### src/rtl/mgt_01_fp_round_unit_pkg.sv
// Shared types and constants for the FP rounding unit: float layout, rounding
// modes, exception flags and the overflow-result selection helper.
package mgt_01_fp_round_unit_pkg;

  typedef struct packed {
    logic        sign;
    logic [7:0]  exp;
    logic [22:0] mant;
  } float_t;

  typedef enum logic {
    FU_FREE = 1'b0,
    FU_BUSY = 1'b1
  } fu_state_e;

  typedef enum logic [2:0] {
    RM_RNE = 3'b000,
    RM_RTZ = 3'b001,
    RM_RDN = 3'b010,
    RM_RUP = 3'b011,
    RM_RMM = 3'b100
  } round_mode_e;

  typedef struct packed {
    logic nv;
    logic dz;
    logic of;
    logic uf;
    logic nx;
  } fflags_t;

  localparam logic [31:0] CANONICAL_NAN = 32'h7FC0_0000;
  localparam logic [31:0] MAX_FINITE    = 32'h7F7F_FFFF;
  localparam logic [7:0]  EXP_ALL_ONES  = 8'hFF;

  // Overflow saturates to inf or the largest finite value depending on the
  // direction the rounding mode pushes the magnitude.
  function automatic float_t overflow_result(input logic s, input logic [2:0] rm);
    float_t inf_v;
    float_t max_v;
    inf_v      = '0;
    inf_v.sign = s;
    inf_v.exp  = EXP_ALL_ONES;
    max_v      = float_t'(MAX_FINITE);
    max_v.sign = s;
    case (rm)
      RM_RTZ:  return max_v;
      RM_RDN:  return s ? inf_v : max_v;
      RM_RUP:  return s ? max_v : inf_v;
      default: return inf_v;
    endcase
  endfunction

endpackage

### src/rtl/mgt_01_fp_round_unit_round_decision.sv
// Combinational rounding decision: increment, inexact and illegal-mode detect
// from sign, mantissa LSB, guard/round/sticky and the rounding mode.
module mgt_01_round_decision
  import mgt_01_fp_round_unit_pkg::*;
(
  input  logic       sign,
  input  logic       lsb,
  input  logic [2:0] grs,
  input  logic [2:0] rm,
  output logic       inc,
  output logic       inexact,
  output logic       rm_invalid
);

  logic g;
  logic rs;

  assign g       = grs[2];
  assign rs      = |grs[1:0];
  assign inexact = |grs;

  always_comb begin
    inc        = 1'b0;
    rm_invalid = 1'b0;
    case (rm)
      RM_RNE:  inc = g & (rs | lsb);
      RM_RTZ:  inc = 1'b0;
      RM_RDN:  inc = sign & inexact;
      RM_RUP:  inc = ~sign & inexact;
      RM_RMM:  inc = g;
      default: rm_invalid = 1'b1;
    endcase
  end

endmodule

### src/rtl/mgt_01_fp_round_unit.sv
// FP round unit: IDLE -> ROUND -> (RENORM) -> VALID sequencer around the
// rounding decision. Define FP_FLUSH_TO_ZERO_EN to flush subnormal results to zero.
module mgt_01_fp_round_unit
  import mgt_01_fp_round_unit_pkg::*;
(
  input  logic      clk_i,
  input  logic      rst_i,
  input  logic      clk_en_i,
  input  float_t    to_round_i,
  input  logic [2:0] grs_i,
  input  logic [2:0] round_mode_i,
  input  logic      valid_i,
  input  logic      overflow_i,
  input  logic      underflow_i,
  input  logic      invalid_op_i,
  output float_t    result_o,
  output logic      valid_o,
  output fu_state_e fu_state_o,
  output fflags_t   fflags_o
);

  localparam logic [1:0] S_IDLE   = 2'd0;
  localparam logic [1:0] S_ROUND  = 2'd1;
  localparam logic [1:0] S_RENORM = 2'd2;
  localparam logic [1:0] S_VALID  = 2'd3;

  logic [1:0]  state;
  logic        sign_q;
  logic [7:0]  exp_q;
  logic [22:0] mant_q;
  logic [2:0]  grs_q;
  logic [2:0]  rm_q;
  logic        ovf_q;
  logic        udf_q;
  logic        inv_q;
  logic        nx_q;

  logic        inc;
  logic        nx;
  logic        rm_bad;
  logic [23:0] mant_sum;
  logic [8:0]  exp_inc;

  logic [7:0]  fin_exp;
  logic [22:0] fin_mant;
  logic        fin_nx;
  float_t      fin_res;
  fflags_t     fin_flags;
  fflags_t     ovf_flags;

  mgt_01_round_decision u_dec (
    .sign       (sign_q),
    .lsb        (mant_q[0]),
    .grs        (grs_q),
    .rm         (rm_q),
    .inc        (inc),
    .inexact    (nx),
    .rm_invalid (rm_bad)
  );

  assign mant_sum   = {1'b0, mant_q} + {23'd0, inc};
  assign exp_inc    = {1'b0, exp_q} + 9'd1;
  assign fu_state_o = (state == S_IDLE) ? FU_FREE : FU_BUSY;

  always_comb begin
    ovf_flags    = '0;
    ovf_flags.of = 1'b1;
    ovf_flags.nx = 1'b1;
  end

  // Final packing shared by the no-carry ROUND exit and the RENORM exit.
  always_comb begin
    if (state == S_RENORM) begin
      fin_exp  = exp_inc[7:0];
      fin_mant = mant_q;
      fin_nx   = nx_q;
    end else begin
      fin_exp  = exp_q;
      fin_mant = mant_sum[22:0];
      fin_nx   = nx;
    end
    fin_res      = {sign_q, fin_exp, fin_mant};
    fin_flags    = '0;
    fin_flags.nx = fin_nx;
    fin_flags.uf = udf_q | ((fin_exp == 8'd0) & fin_nx);
`ifdef FP_FLUSH_TO_ZERO_EN
    if (fin_exp == 8'd0 && fin_mant != 23'd0) begin
      fin_res.mant = '0;
      fin_flags.uf = 1'b1;
      fin_flags.nx = 1'b1;
    end
`endif
  end

  always_ff @(posedge clk_i) begin
    if (rst_i) begin
      state    <= S_IDLE;
      result_o <= '0;
      fflags_o <= '0;
      valid_o  <= 1'b0;
    end else if (clk_en_i) begin
      valid_o <= 1'b0;
      case (state)
        S_IDLE: if (valid_i) begin
          sign_q <= to_round_i.sign;
          exp_q  <= to_round_i.exp;
          mant_q <= to_round_i.mant;
          grs_q  <= grs_i;
          rm_q   <= round_mode_i;
          ovf_q  <= overflow_i;
          udf_q  <= underflow_i;
          inv_q  <= invalid_op_i;
          state  <= S_ROUND;
        end
        S_ROUND: begin
          state   <= S_VALID;
          valid_o <= 1'b1;
          if (inv_q || rm_bad) begin
            result_o    <= float_t'(CANONICAL_NAN);
            fflags_o    <= '0;
            fflags_o.nv <= 1'b1;
          end else if (ovf_q) begin
            result_o <= overflow_result(sign_q, rm_q);
            fflags_o <= ovf_flags;
          end else if (exp_q == EXP_ALL_ONES) begin
            result_o    <= {sign_q, exp_q, mant_q};
            fflags_o    <= '0;
            fflags_o.uf <= udf_q;
          end else if (mant_sum[23]) begin
            // Carry out of the mantissa: defer the exponent bump a cycle.
            mant_q  <= mant_sum[22:0];
            nx_q    <= nx;
            state   <= S_RENORM;
            valid_o <= 1'b0;
          end else begin
            result_o <= fin_res;
            fflags_o <= fin_flags;
          end
        end
        S_RENORM: begin
          state   <= S_VALID;
          valid_o <= 1'b1;
          if (exp_inc[8] || exp_inc[7:0] == EXP_ALL_ONES) begin
            result_o <= overflow_result(sign_q, rm_q);
            fflags_o <= ovf_flags;
          end else begin
            result_o <= fin_res;
            fflags_o <= fin_flags;
          end
        end
        default: state <= S_IDLE;
      endcase
    end
  end

endmodule

### config.mk
export PLATFORM = ihp-sg13g2
export DESIGN_NAME = mgt_01_fp_round_unit
export DESIGN_NICKNAME = d
export VERILOG_FILES = /design/src/rtl/mgt_01_fp_round_unit_pkg.sv /design/src/rtl/mgt_01_fp_round_unit_round_decision.sv /design/src/rtl/mgt_01_fp_round_unit.sv
export SDC_FILE = /design/constraint.sdc
export NUM_CORES = 1
export LEC_CHECK = 0
export BUFFER_PORTS_ARGS = -buffer_cell sg13g2_buf_2
export CAP_MARGIN = 20
export CELL_PAD_IN_SITES_DETAIL_PLACEMENT = 2
export CELL_PAD_IN_SITES_GLOBAL_PLACEMENT = 2
export CORE_MARGIN = 20
export CORE_UTILIZATION = 41
export DETAILED_ROUTE_END_ITERATION = 7
export HOLD_SLACK_MARGIN = 0.15
export PLACE_DENSITY_LB_ADDON = 0.1
export SYNTH_ARGS = -nofsm -noshare
export SYNTH_HDL_FRONTEND = slang
export SYNTH_SLANG_ARGS = --single-unit
export TNS_END_PERCENT = 100
### constraint.sdc
create_clock -name clk_i -period 3.4 [get_ports clk_i]
set_input_delay 0.17 -clock clk_i [delete_from_list [all_inputs] [get_ports clk_i]]
set_output_delay 0.17 -clock clk_i [all_outputs]
set_load 0.005 [all_outputs]
==> flow_summary.toml, run 1 <==
[power]
irDropWorstVdd_mv = 3.026
power_frac_comb = 0.199
share_seq_of_total_power = 0.491
internal_power_w = 0.002513
share_clk_of_total_power = 0.310
leak_nw = 716.9
power_density_nw_per_um2 = 294.3
total_net_switching_power_w = 0.0008862
power_w = 0.003400
switching_share = 0.2607

[die]
floorplan.rows = 39
die_area_um2 = 36470
die_height_um = 191.0
io_pins = 84
nWellTaps = 0
die_w_um = 191.0
floorplan.core_area_um2 = 22220
floorplan.initialDensity = 0.4205

[run_status]
run_status = "complete, but fails checks"
violations = "max-fanout violations"

[setup_path]
timing.critical_path.from_type = "flop"
worst-endpoint-required_ps = 3580
critical_path_class = "flop to flop"
critPathArrivalTime_ps = 2490
timing.rr.start = "sign_q"
r2r_slack_ps = 1090
path_max_fanout = 7
critical_path.endpoint_type = "flop"
rr_endpoint = "mant_q[8]"
reg2regPathDepth = 8

[clock_tree]
h_tree_levels = 4
num_cts_buffers = 17
clock-root-buffer = "sg13g2_buf_8"
path_clk_slew_ps = 30
worst_skew_pair.late_latency_ps = 300
cts_num_sinks = 81
tritoncts = "built"
cts.path.max_buffers = 2

[sta]
rsz0062_at_grt = "false"
totalNegativeSetupSlack_ps = 0
fmax_mhz = 432.9
timing.final.ws_setup_ps = 1090
slew_at_the_pin_closest_to_its_max_slew_limit_ps = 591.0
max_slew_margin = 0.7643
final_hold_viol_count = 0
drv_fanout = 1
drv_slew = 0
timing.final.crit_share = 0.6794
holdWs_ps = 163.8
setup_viol = 0
finalCriticalPeriod_ps = 2310
fin_skew_ps = 6.681

[global_route]
grt_max_degree = 17
antenna_violations_before_repair = 0
grt_overflow_total = 0
grt_pass1_wl_um = 39910
grtUsageTotal = 0.09800
grt_pass1_vias = 5534

[synthesis]
yosys_warnings = 1
yosys.cell_types.count = 33
top_area_cell_type_share_of_the_netlist_area = 0.4247
synthCells = 602
post_synth_instance_area_um2 = 9344
synth_area_leaders = "sg13g2_dfrbpq_1 42%, sg13g2_mux2_1 8.5%, sg13g2_o21ai_1 4.2%"
avgSynthCellArea_um2 = 15.52
synth-seq-area-share = 0.4247
ys_seq_elements = 81
yosys_most_used_dff = "sg13g2_dfrbpq_1"
leading_area_contributor_after_synthesis = "sg13g2_dfrbpq_1"

[route]
firstDrtPassIters = 4
drt-vias-per-instance = 6.302
drt-wirelength-per-cell_um = 32.79
postRouteWirelength_um = 26160
detailroute.via_count = 5029
detail-route-antenna-nets = 0
remaining_drc_errors = 0
initialDrtViolationCount = 265

[cells_and_area]
finish.net_count = 830
post_route_cells_drive_above_1_share = 0.1291
final_cell_area_um2 = 11550
final_cell_mix = "82 x sg13g2_buf_2, 81 x sg13g2_dfrbpq_1, 81 x sg13g2_tiehi"
layout.cells.most_common = "sg13g2_buf_2"
antenna-diode-count = 0
area_delta_synth_final_pct = 23.63

[place]
preCtsSetupSlack_ps = 1144
place_area_um2 = 10330
dp_hpwl_um = 20300
place_congestion = 0.5195
buffer_ports.inserted = 82

[min_path]
timing.hold.worst.start = "to_round_i[12]"
whs_endpoint = "mant_q[12]"
worst_hold_path_type = "input port to flop"
hold_depth = 4

[flow_run]
max_cap_viol_count = 0
Yosys cell counts (14+ instances only):
library cell and count:
sg13g2_a21o_1 21, sg13g2_a21oi_1 32, sg13g2_a221oi_1 15, sg13g2_a22oi_1 31, sg13g2_and2_1 17, sg13g2_and3_1 14
sg13g2_buf_1 43, sg13g2_dfrbpq_1 81, sg13g2_inv_1 34, sg13g2_mux2_1 44, sg13g2_nand2_1 32, sg13g2_nand3_1 41
sg13g2_nand4_1 22, sg13g2_nor2_1 36, sg13g2_nor3_1 20, sg13g2_o21ai_1 43
worst max-delay path by stage:
stage | start | to | slack (ps) | cells past startpoint
after floorplan | rm_q[0] | mant_q[10] | 1880 | 10
final | sign_q | mant_q[8] | 1090 | 8
after detailed placement | sign_q | mant_q[8] | 1140 | 8
after CTS | sign_q | mant_q[8] | 1110 | 8
after global placement | sign_q | mant_q[3] | 1290 | 8
after global routing | sign_q | mant_q[8] | 960 | 8
critical path, stage by stage, from the launching register on:
cell and delay (ps):
sg13g2_dfrbpq_1 240, sg13g2_xor2_1 210, sg13g2_nand3_1 270, sg13g2_a221oi_1 340
sg13g2_nand4_1 260, sg13g2_nand2_2 150, sg13g2_buf_1 250, sg13g2_buf_1 250
sg13g2_mux2_1 210
routing by layer:
layer	routed length, um	up-vias	track usage
Metal5	28	-	0
Metal4	1193	2	0.004821
Metal3	12410	129	0.1630
Metal2	12530	2387	0.2324
Metal1	-	2511	-
registers in the layout, summed over array words and instances, names as in the netlist:
name      flops
mant_q       23
rm_q          3
state         2
ovf_q         1
result_o     32
sign_q        1
grs_q         3
fflags_o      4
udf_q         1
nx_q          1
inv_q         1
valid_o       1
exp_q         8
power by group through the flow:
stage | sequential (W) | clock [W] | combinational (W)
floorplan | 0.00158 | 0 | 0.000517
global placement | 0.00167 | 0 | 0.000623
detailed placement | 0.00168 | 0 | 0.000643
CTS | 0.00167 | 0.00107 | 0.000671
global route | 0.00169 | 0.00111 | 0.000748
finish | 0.00167 | 0.00105 | 0.000676
cell families (layout without fill, tap and decap cells):
family / count (synthesis) / in the layout / share of synthesized area
AND/OR/NAND/NOR: 224 / 224 / 0.2241
AO/OA/AOI/OAI: 142 / 142 / 0.1607
buffers and inverters: 101 / 217 / 0.09108
flip-flops: 81 / 81 / 0.4247
multiplexers: 44 / 44 / 0.08545
XOR/XNOR: 8 / 8 / 0.01243
other: 2 / 82 / 0.001554
area by class of cell:
type	count	area, um^2
clock inverters	15	81.65
inverters	34	185.1
multi-input cells	418	4511
flip-flops and latches	81	3968
clock buffers	17	749.3
fillers	1412	10670
tie cells	82	595.1
repair buffers	151	1462
per-stage QoR:
stage,util,std cells
floorplan,-,682
global placement,0.4649,742
detailed placement,0.4649,742
CTS,0.5199,798
global route,0.5199,798
finish,0.5199,798
repair_timing:
action | CTS | global route
hold buffers | 24 | 0
endpoints found under the hold margin | 24 | 0
gates resized for setup | 0 | 0
setup buffers | 0 | 0
No activity file was read; power rests on OpenSTA's default activity.
==> run 2, diff against run 1 <==
- CORE_UTILIZATION: 41 -> 38
- clock period: 3.4 -> 2.35 ns (I/O delays scaled with it)
==> flow_summary.toml, run 2 (synthesis gave the netlist of run 1 again) <==
[setup_path]
critPathMostFrequentCell = "sg13g2_buf_1"
critPathArrivalTime_ps = 2150
crit_buf_inv = 2
worst-endpoint-required_ps = 2520
stage_delay_of_the_slowest_cell_on_the_critical_path_ps = 290
timing.critical_path.from_type = "flop"
critical_path_class = "flop to flop"
crit_path_top_delay_cell = "sg13g2_dfrbpq_1"
path_delay_family = "simple AND/OR/NAND/NOR gates"
critical_path.endpoint_type = "flop"
path_max_fanout = 8
crit_path_cell_trace = "and4_1, nand4_1, nor4_1, a21o_1, buf_1, buf_1, nand2_1, a21oi_1"

[clock_tree]
worst_skew_pair.late_latency_ps = 300
clock-root-buffer = "sg13g2_buf_8"
cts_num_sinks = 81
cts.path.max_buffers = 2
path_clk_slew_ps = 30
postCtsSetupBuffers = 0
num_cts_buffers = 17
tritoncts = "built"
h_tree_levels = 4

[flow_run]
max_cap_viol_count = 0

[global_route]
grtUsageTotal = 0.09087
grt_overflow_total = 0
grt_max_degree = 17
grt_pass1_wl_um = 39870
antenna_violations_before_repair = 0
grt_pass1_vias = 5491

[place]
dp_hpwl_um = 20070
place_congestion = 0.5314
preCtsSetupSlack_ps = 432.7
buffer_ports.inserted = 82

[die]
die_w_um = 196.8
die_area_um2 = 38730
nWellTaps = 0
floorplan.initialDensity = 0.3949
die_height_um = 196.8
io_pins = 84
floorplan.core_area_um2 = 23660
floorplan.rows = 40

[cells_and_area]
post_route_cells_drive_above_1_share = 0.1299
largest_reg_flops = 32
largest_registers = "result_o: 32 flops, mant_q: 23 flops, exp_q: 8 flops"
area_delta_synth_final_pct = 27.67
num-fill-cells = 1503
finish.net_count = 856
final_cell_mix = "86 x sg13g2_buf_2, 81 x sg13g2_dfrbpq_1, 81 x sg13g2_tiehi"
layout.cells.most_common = "sg13g2_buf_2"
antenna-diode-count = 0
most_flops_register = "result_o"

[power]
leak_nw = 787.9
power_w = 0.004938
power_density_nw_per_um2 = 413.9
irDropWorstVdd_mv = 31.23

[route]
drt-metal2-wl_um = 12720
initialDrtViolationCount = 287
postRouteWirelength_um = 26010
drt-wirelength-per-cell_um = 31.57
route.metal3.wl_um = 12550
detailroute.wirelength.metal4_um = 695
remaining_drc_errors = 0
firstDrtPassIters = 4
drt-vias-per-instance = 6.059
detailroute.via_count = 4993
detail-route-antenna-nets = 0

[run_status]
run_status = "complete, but fails checks"
violations = "max-fanout violations"

[sta]
drv_slew = 0
totalNegativeSetupSlack_ps = 0
drv_fanout = 1
final_hold_viol_count = 0
timing.final.crit_share = 0.8430
setup_viol = 0
finalCriticalPeriod_ps = 1981
max_slew_margin = 0.8363
rsz0062_at_grt = "false"
fin_skew_ps = 2.272
fmax_mhz = 504.8
timing.final.ws_setup_ps = 369.0
slew_at_the_pin_closest_to_its_max_slew_limit_ps = 410.5

[min_path]
worst_hold_path_type = "flop to flop"
run 2: changes by cell type in the layout (fill, tap and decap cells not counted), sizes merged:
cell,change
buf,+6
dlygate4sd3,+20
run 2: layout make-up:
| class | count | area, um^2 | share of cell area |
|---|---|---|---|
| clock buffer | 17 | 749.3 | 0.06281 |
| clock inverter | 15 | 81.65 | 0.006844 |
| inverter | 34 | 185.1 | 0.01551 |
| multi-input combinational | 418 | 4511 | 0.3781 |
| sequential | 81 | 3968 | 0.3326 |
| tie | 82 | 595.1 | 0.04989 |
| timing repair buffer | 177 | 1840 | 0.1542 |
run 2: through the flow:
step	util	area, um^2	cells	hold WS, ps
after floorplan	-	9925	682	245.3
after global placement	0.4387	10380	748	256.5
after detailed placement	0.4387	10380	748	255.9
after CTS	0.5042	11930	824	294.4
after global routing	0.5042	11930	824	308.7
final	0.5042	11930	824	291.2
run 2: worst paths after layout:
kind | startpoint | endpoint | slack, ps | cells after the start
min | result_o[0] | result_o[0] | 290 | 2
min reg2reg | result_o[0] | result_o[0] | 290 | 2
max | mant_q[8] | result_o[23] | 370 | 8
max reg2reg | mant_q[8] | result_o[23] | 370 | 8
run 2: layer usage:
metal / global-route usage / share of wire
Metal5: 0 / 0.0019
Metal4: 0.001373 / 0.027
Metal3: 0.1544 / 0.48
Metal2: 0.2141 / 0.49
run 2: power by group:
part / internal, W / switching, W
combinational: 0.000431 / 0.000574
clock: 0.00104 / 0.000484
sequential: 0.00219 / 0.000221
run 2: repair_timing:
| action | 4_1_cts | 5_1_grt |
|---|---|---|
| setup endpoints to repair | 0 | 0 |
| endpoints found under the hold margin | 56 | 0 |
| hold buffers | 44 | 0 |
| resized for setup | 0 | 0 |
run 2: worst min-delay path: stages (launching register included):
cell and delay [ps]:
sg13g2_dfrbpq_1 180, sg13g2_nand3_1 40, sg13g2_o21ai_1 40
==> run 3, diff against run 2 <==
- clock period: 2.35 -> 1.93 ns (I/O delays scaled with it)
==> flow_summary.toml, run 3 (synthesis gave the netlist of run 1 again) <==
[clock_tree]
cts_num_sinks = 81
clock-root-buffer = "sg13g2_buf_8"
h_tree_levels = 4
tritoncts = "built"
cts.path.max_buffers = 2
num_cts_buffers = 17
path_clk_slew_ps = 30
worst_skew_pair.late_latency_ps = 300

[run_status]
run_status = "complete, but fails checks"
violations = "max-fanout violations"

[setup_path]
crit_buf_inv = 2
rr_endpoint = "result_o[1]"
r2r_slack_ps = 100
crit_path_top_delay_cell = "sg13g2_a221oi_1"
timing.critical_path.from_type = "flop"
timing.rr.start = "rm_q[1]"
critical_path_class = "flop to flop"
path_delay_family = "compound AO/OA/AOI/OAI gates"
path_max_fanout = 8
critPathArrivalTime_ps = 2020
critical_path.endpoint_type = "flop"
worst-endpoint-required_ps = 2110
stage_delay_of_the_slowest_cell_on_the_critical_path_ps = 290
reg2regPathDepth = 8
crit_path_cell_trace = "nor2b_1, mux2_1, buf_1, a21o_1, buf_1, o21ai_1, a221oi_1, a21o_1"
setup.worst_path.start = "rm_q[1]"

[cells_and_area]
num-fill-cells = 1532
final_cell_mix = "95 x sg13g2_buf_2, 81 x sg13g2_dfrbpq_1, 81 x sg13g2_tiehi"
finish.net_count = 872
largest_registers = "result_o: 32 flops, mant_q: 23 flops, exp_q: 8 flops"
sequential_cell_area_um2 = 3968
largest_reg_flops = 32
area_delta_synth_final_pct = 29.44
most_flops_register = "result_o"
layout.cells.most_common = "sg13g2_buf_2"
final_cells = 840
post_route_cells_drive_above_1_share = 0.1405
antenna-diode-count = 0
multi_input_comb_area_um2 = 4511
final_cell_area_um2 = 12090

[sta]
finalCriticalPeriod_ps = 1832
fmax_mhz = 545.7
drv_fanout = 1
setup_viol = 0
fin_skew_ps = 4.878
timing.final.crit_share = 0.9495
holdWs_ps = 290.3
totalNegativeSetupSlack_ps = 0
final_hold_viol_count = 0
slew_at_the_pin_closest_to_its_max_slew_limit_ps = 437.2
timing.final.ws_setup_ps = 97.56
drv_slew = 0
rsz0062_at_grt = "false"
max_slew_margin = 0.8256

[power]
power_density_nw_per_um2 = 502.4
irDropWorstVdd_mv = 11.84
leak_nw = 777.3

[die]
floorplan.initialDensity = 0.3949
die_height_um = 196.8
floorplan.rows = 40
die_w_um = 196.8
die_area_um2 = 38730
io_pins = 84
nWellTaps = 0
floorplan.core_area_um2 = 23660

[route]
drt-wirelength-per-cell_um = 32.58
firstDrtPassIters = 4
drt-vias-per-instance = 6.113
initialDrtViolationCount = 256
detailroute.via_count = 5135
postRouteWirelength_um = 27370
detail-route-antenna-nets = 0
remaining_drc_errors = 0

[global_route]
grtUsageTotal = 0.09505
antenna_violations_before_repair = 0
grt_overflow_total = 0
grt_pass1_vias = 5601
grt_pass1_wl_um = 41580
grt_max_degree = 17

[flow_run]
max_cap_viol_count = 0

[place]
place_area_um2 = 10520
preCtsSetupSlack_ps = 96.27
place_congestion = 0.5306
dp_hpwl_um = 20840
buffer_ports.inserted = 82
placed_cells_incl_taps = 761

[min_path]
hold_depth = 2
whs_endpoint = "result_o[12]"
timing.hold.worst.start = "result_o[12]"
worst_hold_path_type = "flop to flop"
==> run 3: changes by cell type in the layout (fill, tap and decap cells not counted), sizes merged <==
cell and change:
buf +16
==> run 3: layout make-up <==
class / count / area share
Clock buffer: 17 / 0.06196
Clock inverter: 15 / 0.006751
Inverter: 34 / 0.01530
Multi-Input combinational cell: 418 / 0.3729
Sequential cell: 81 / 0.3281
Tie cell: 82 / 0.04920
Timing Repair Buffer: 193 / 0.1658
==> run 3: worst min-delay path, delay by kind of cell (launching register included) <==
kind / cells / cell delay, ps
flip-flops: 1 / 170
AND/OR/NAND/NOR: 1 / 40
AO/OA/AOI/OAI: 1 / 40
==> run 3: what timing repair did <==
item	4_1_cts	5_1_grt
hold buffers	44	0
gates resized for setup	0	1
setup buffers	0	3
hold endpoints to repair	55	0
endpoints found under the setup margin	0	41
==> run 3: routing by layer <==
layer | up-vias | track usage | routed length [um]
Metal1 | 2586 | - | -
Metal2 | 2448 | 0.2325 | 14060
Metal3 | 101 | 0.1560 | 12710
Metal4 | 0 | 0 | 595
Metal5 | - | 0 | 0
==> run 3: metrics by stage <==
| stage | util | power [W] |
|---|---|---|
| after floorplan | - | 0.003700 |
| after global placement | 0.4446 | 0.004069 |
| after detailed placement | 0.4446 | 0.004124 |
| after CTS | 0.5100 | 0.006069 |
| after global routing | 0.5112 | 0.006338 |
| final | 0.5112 | 0.006076 |
==> run 3: report_power, final <==
part | internal (W) | switching [W] | total (W)
combinational | 0.000552 | 0.000745 | 0.00130
sequential | 0.00266 | 0.000248 | 0.00291
clock | 0.00126 | 0.000601 | 0.00187
==> run 3: worst max-delay path by stage <==
stage / endpoint / cells after the start
floorplan: mant_q[10] / 10
global placement: result_o[11] / 8
detailed placement: mant_q[21] / 7
CTS: mant_q[21] / 7
global route: result_o[1] / 8
finish: result_o[1] / 8
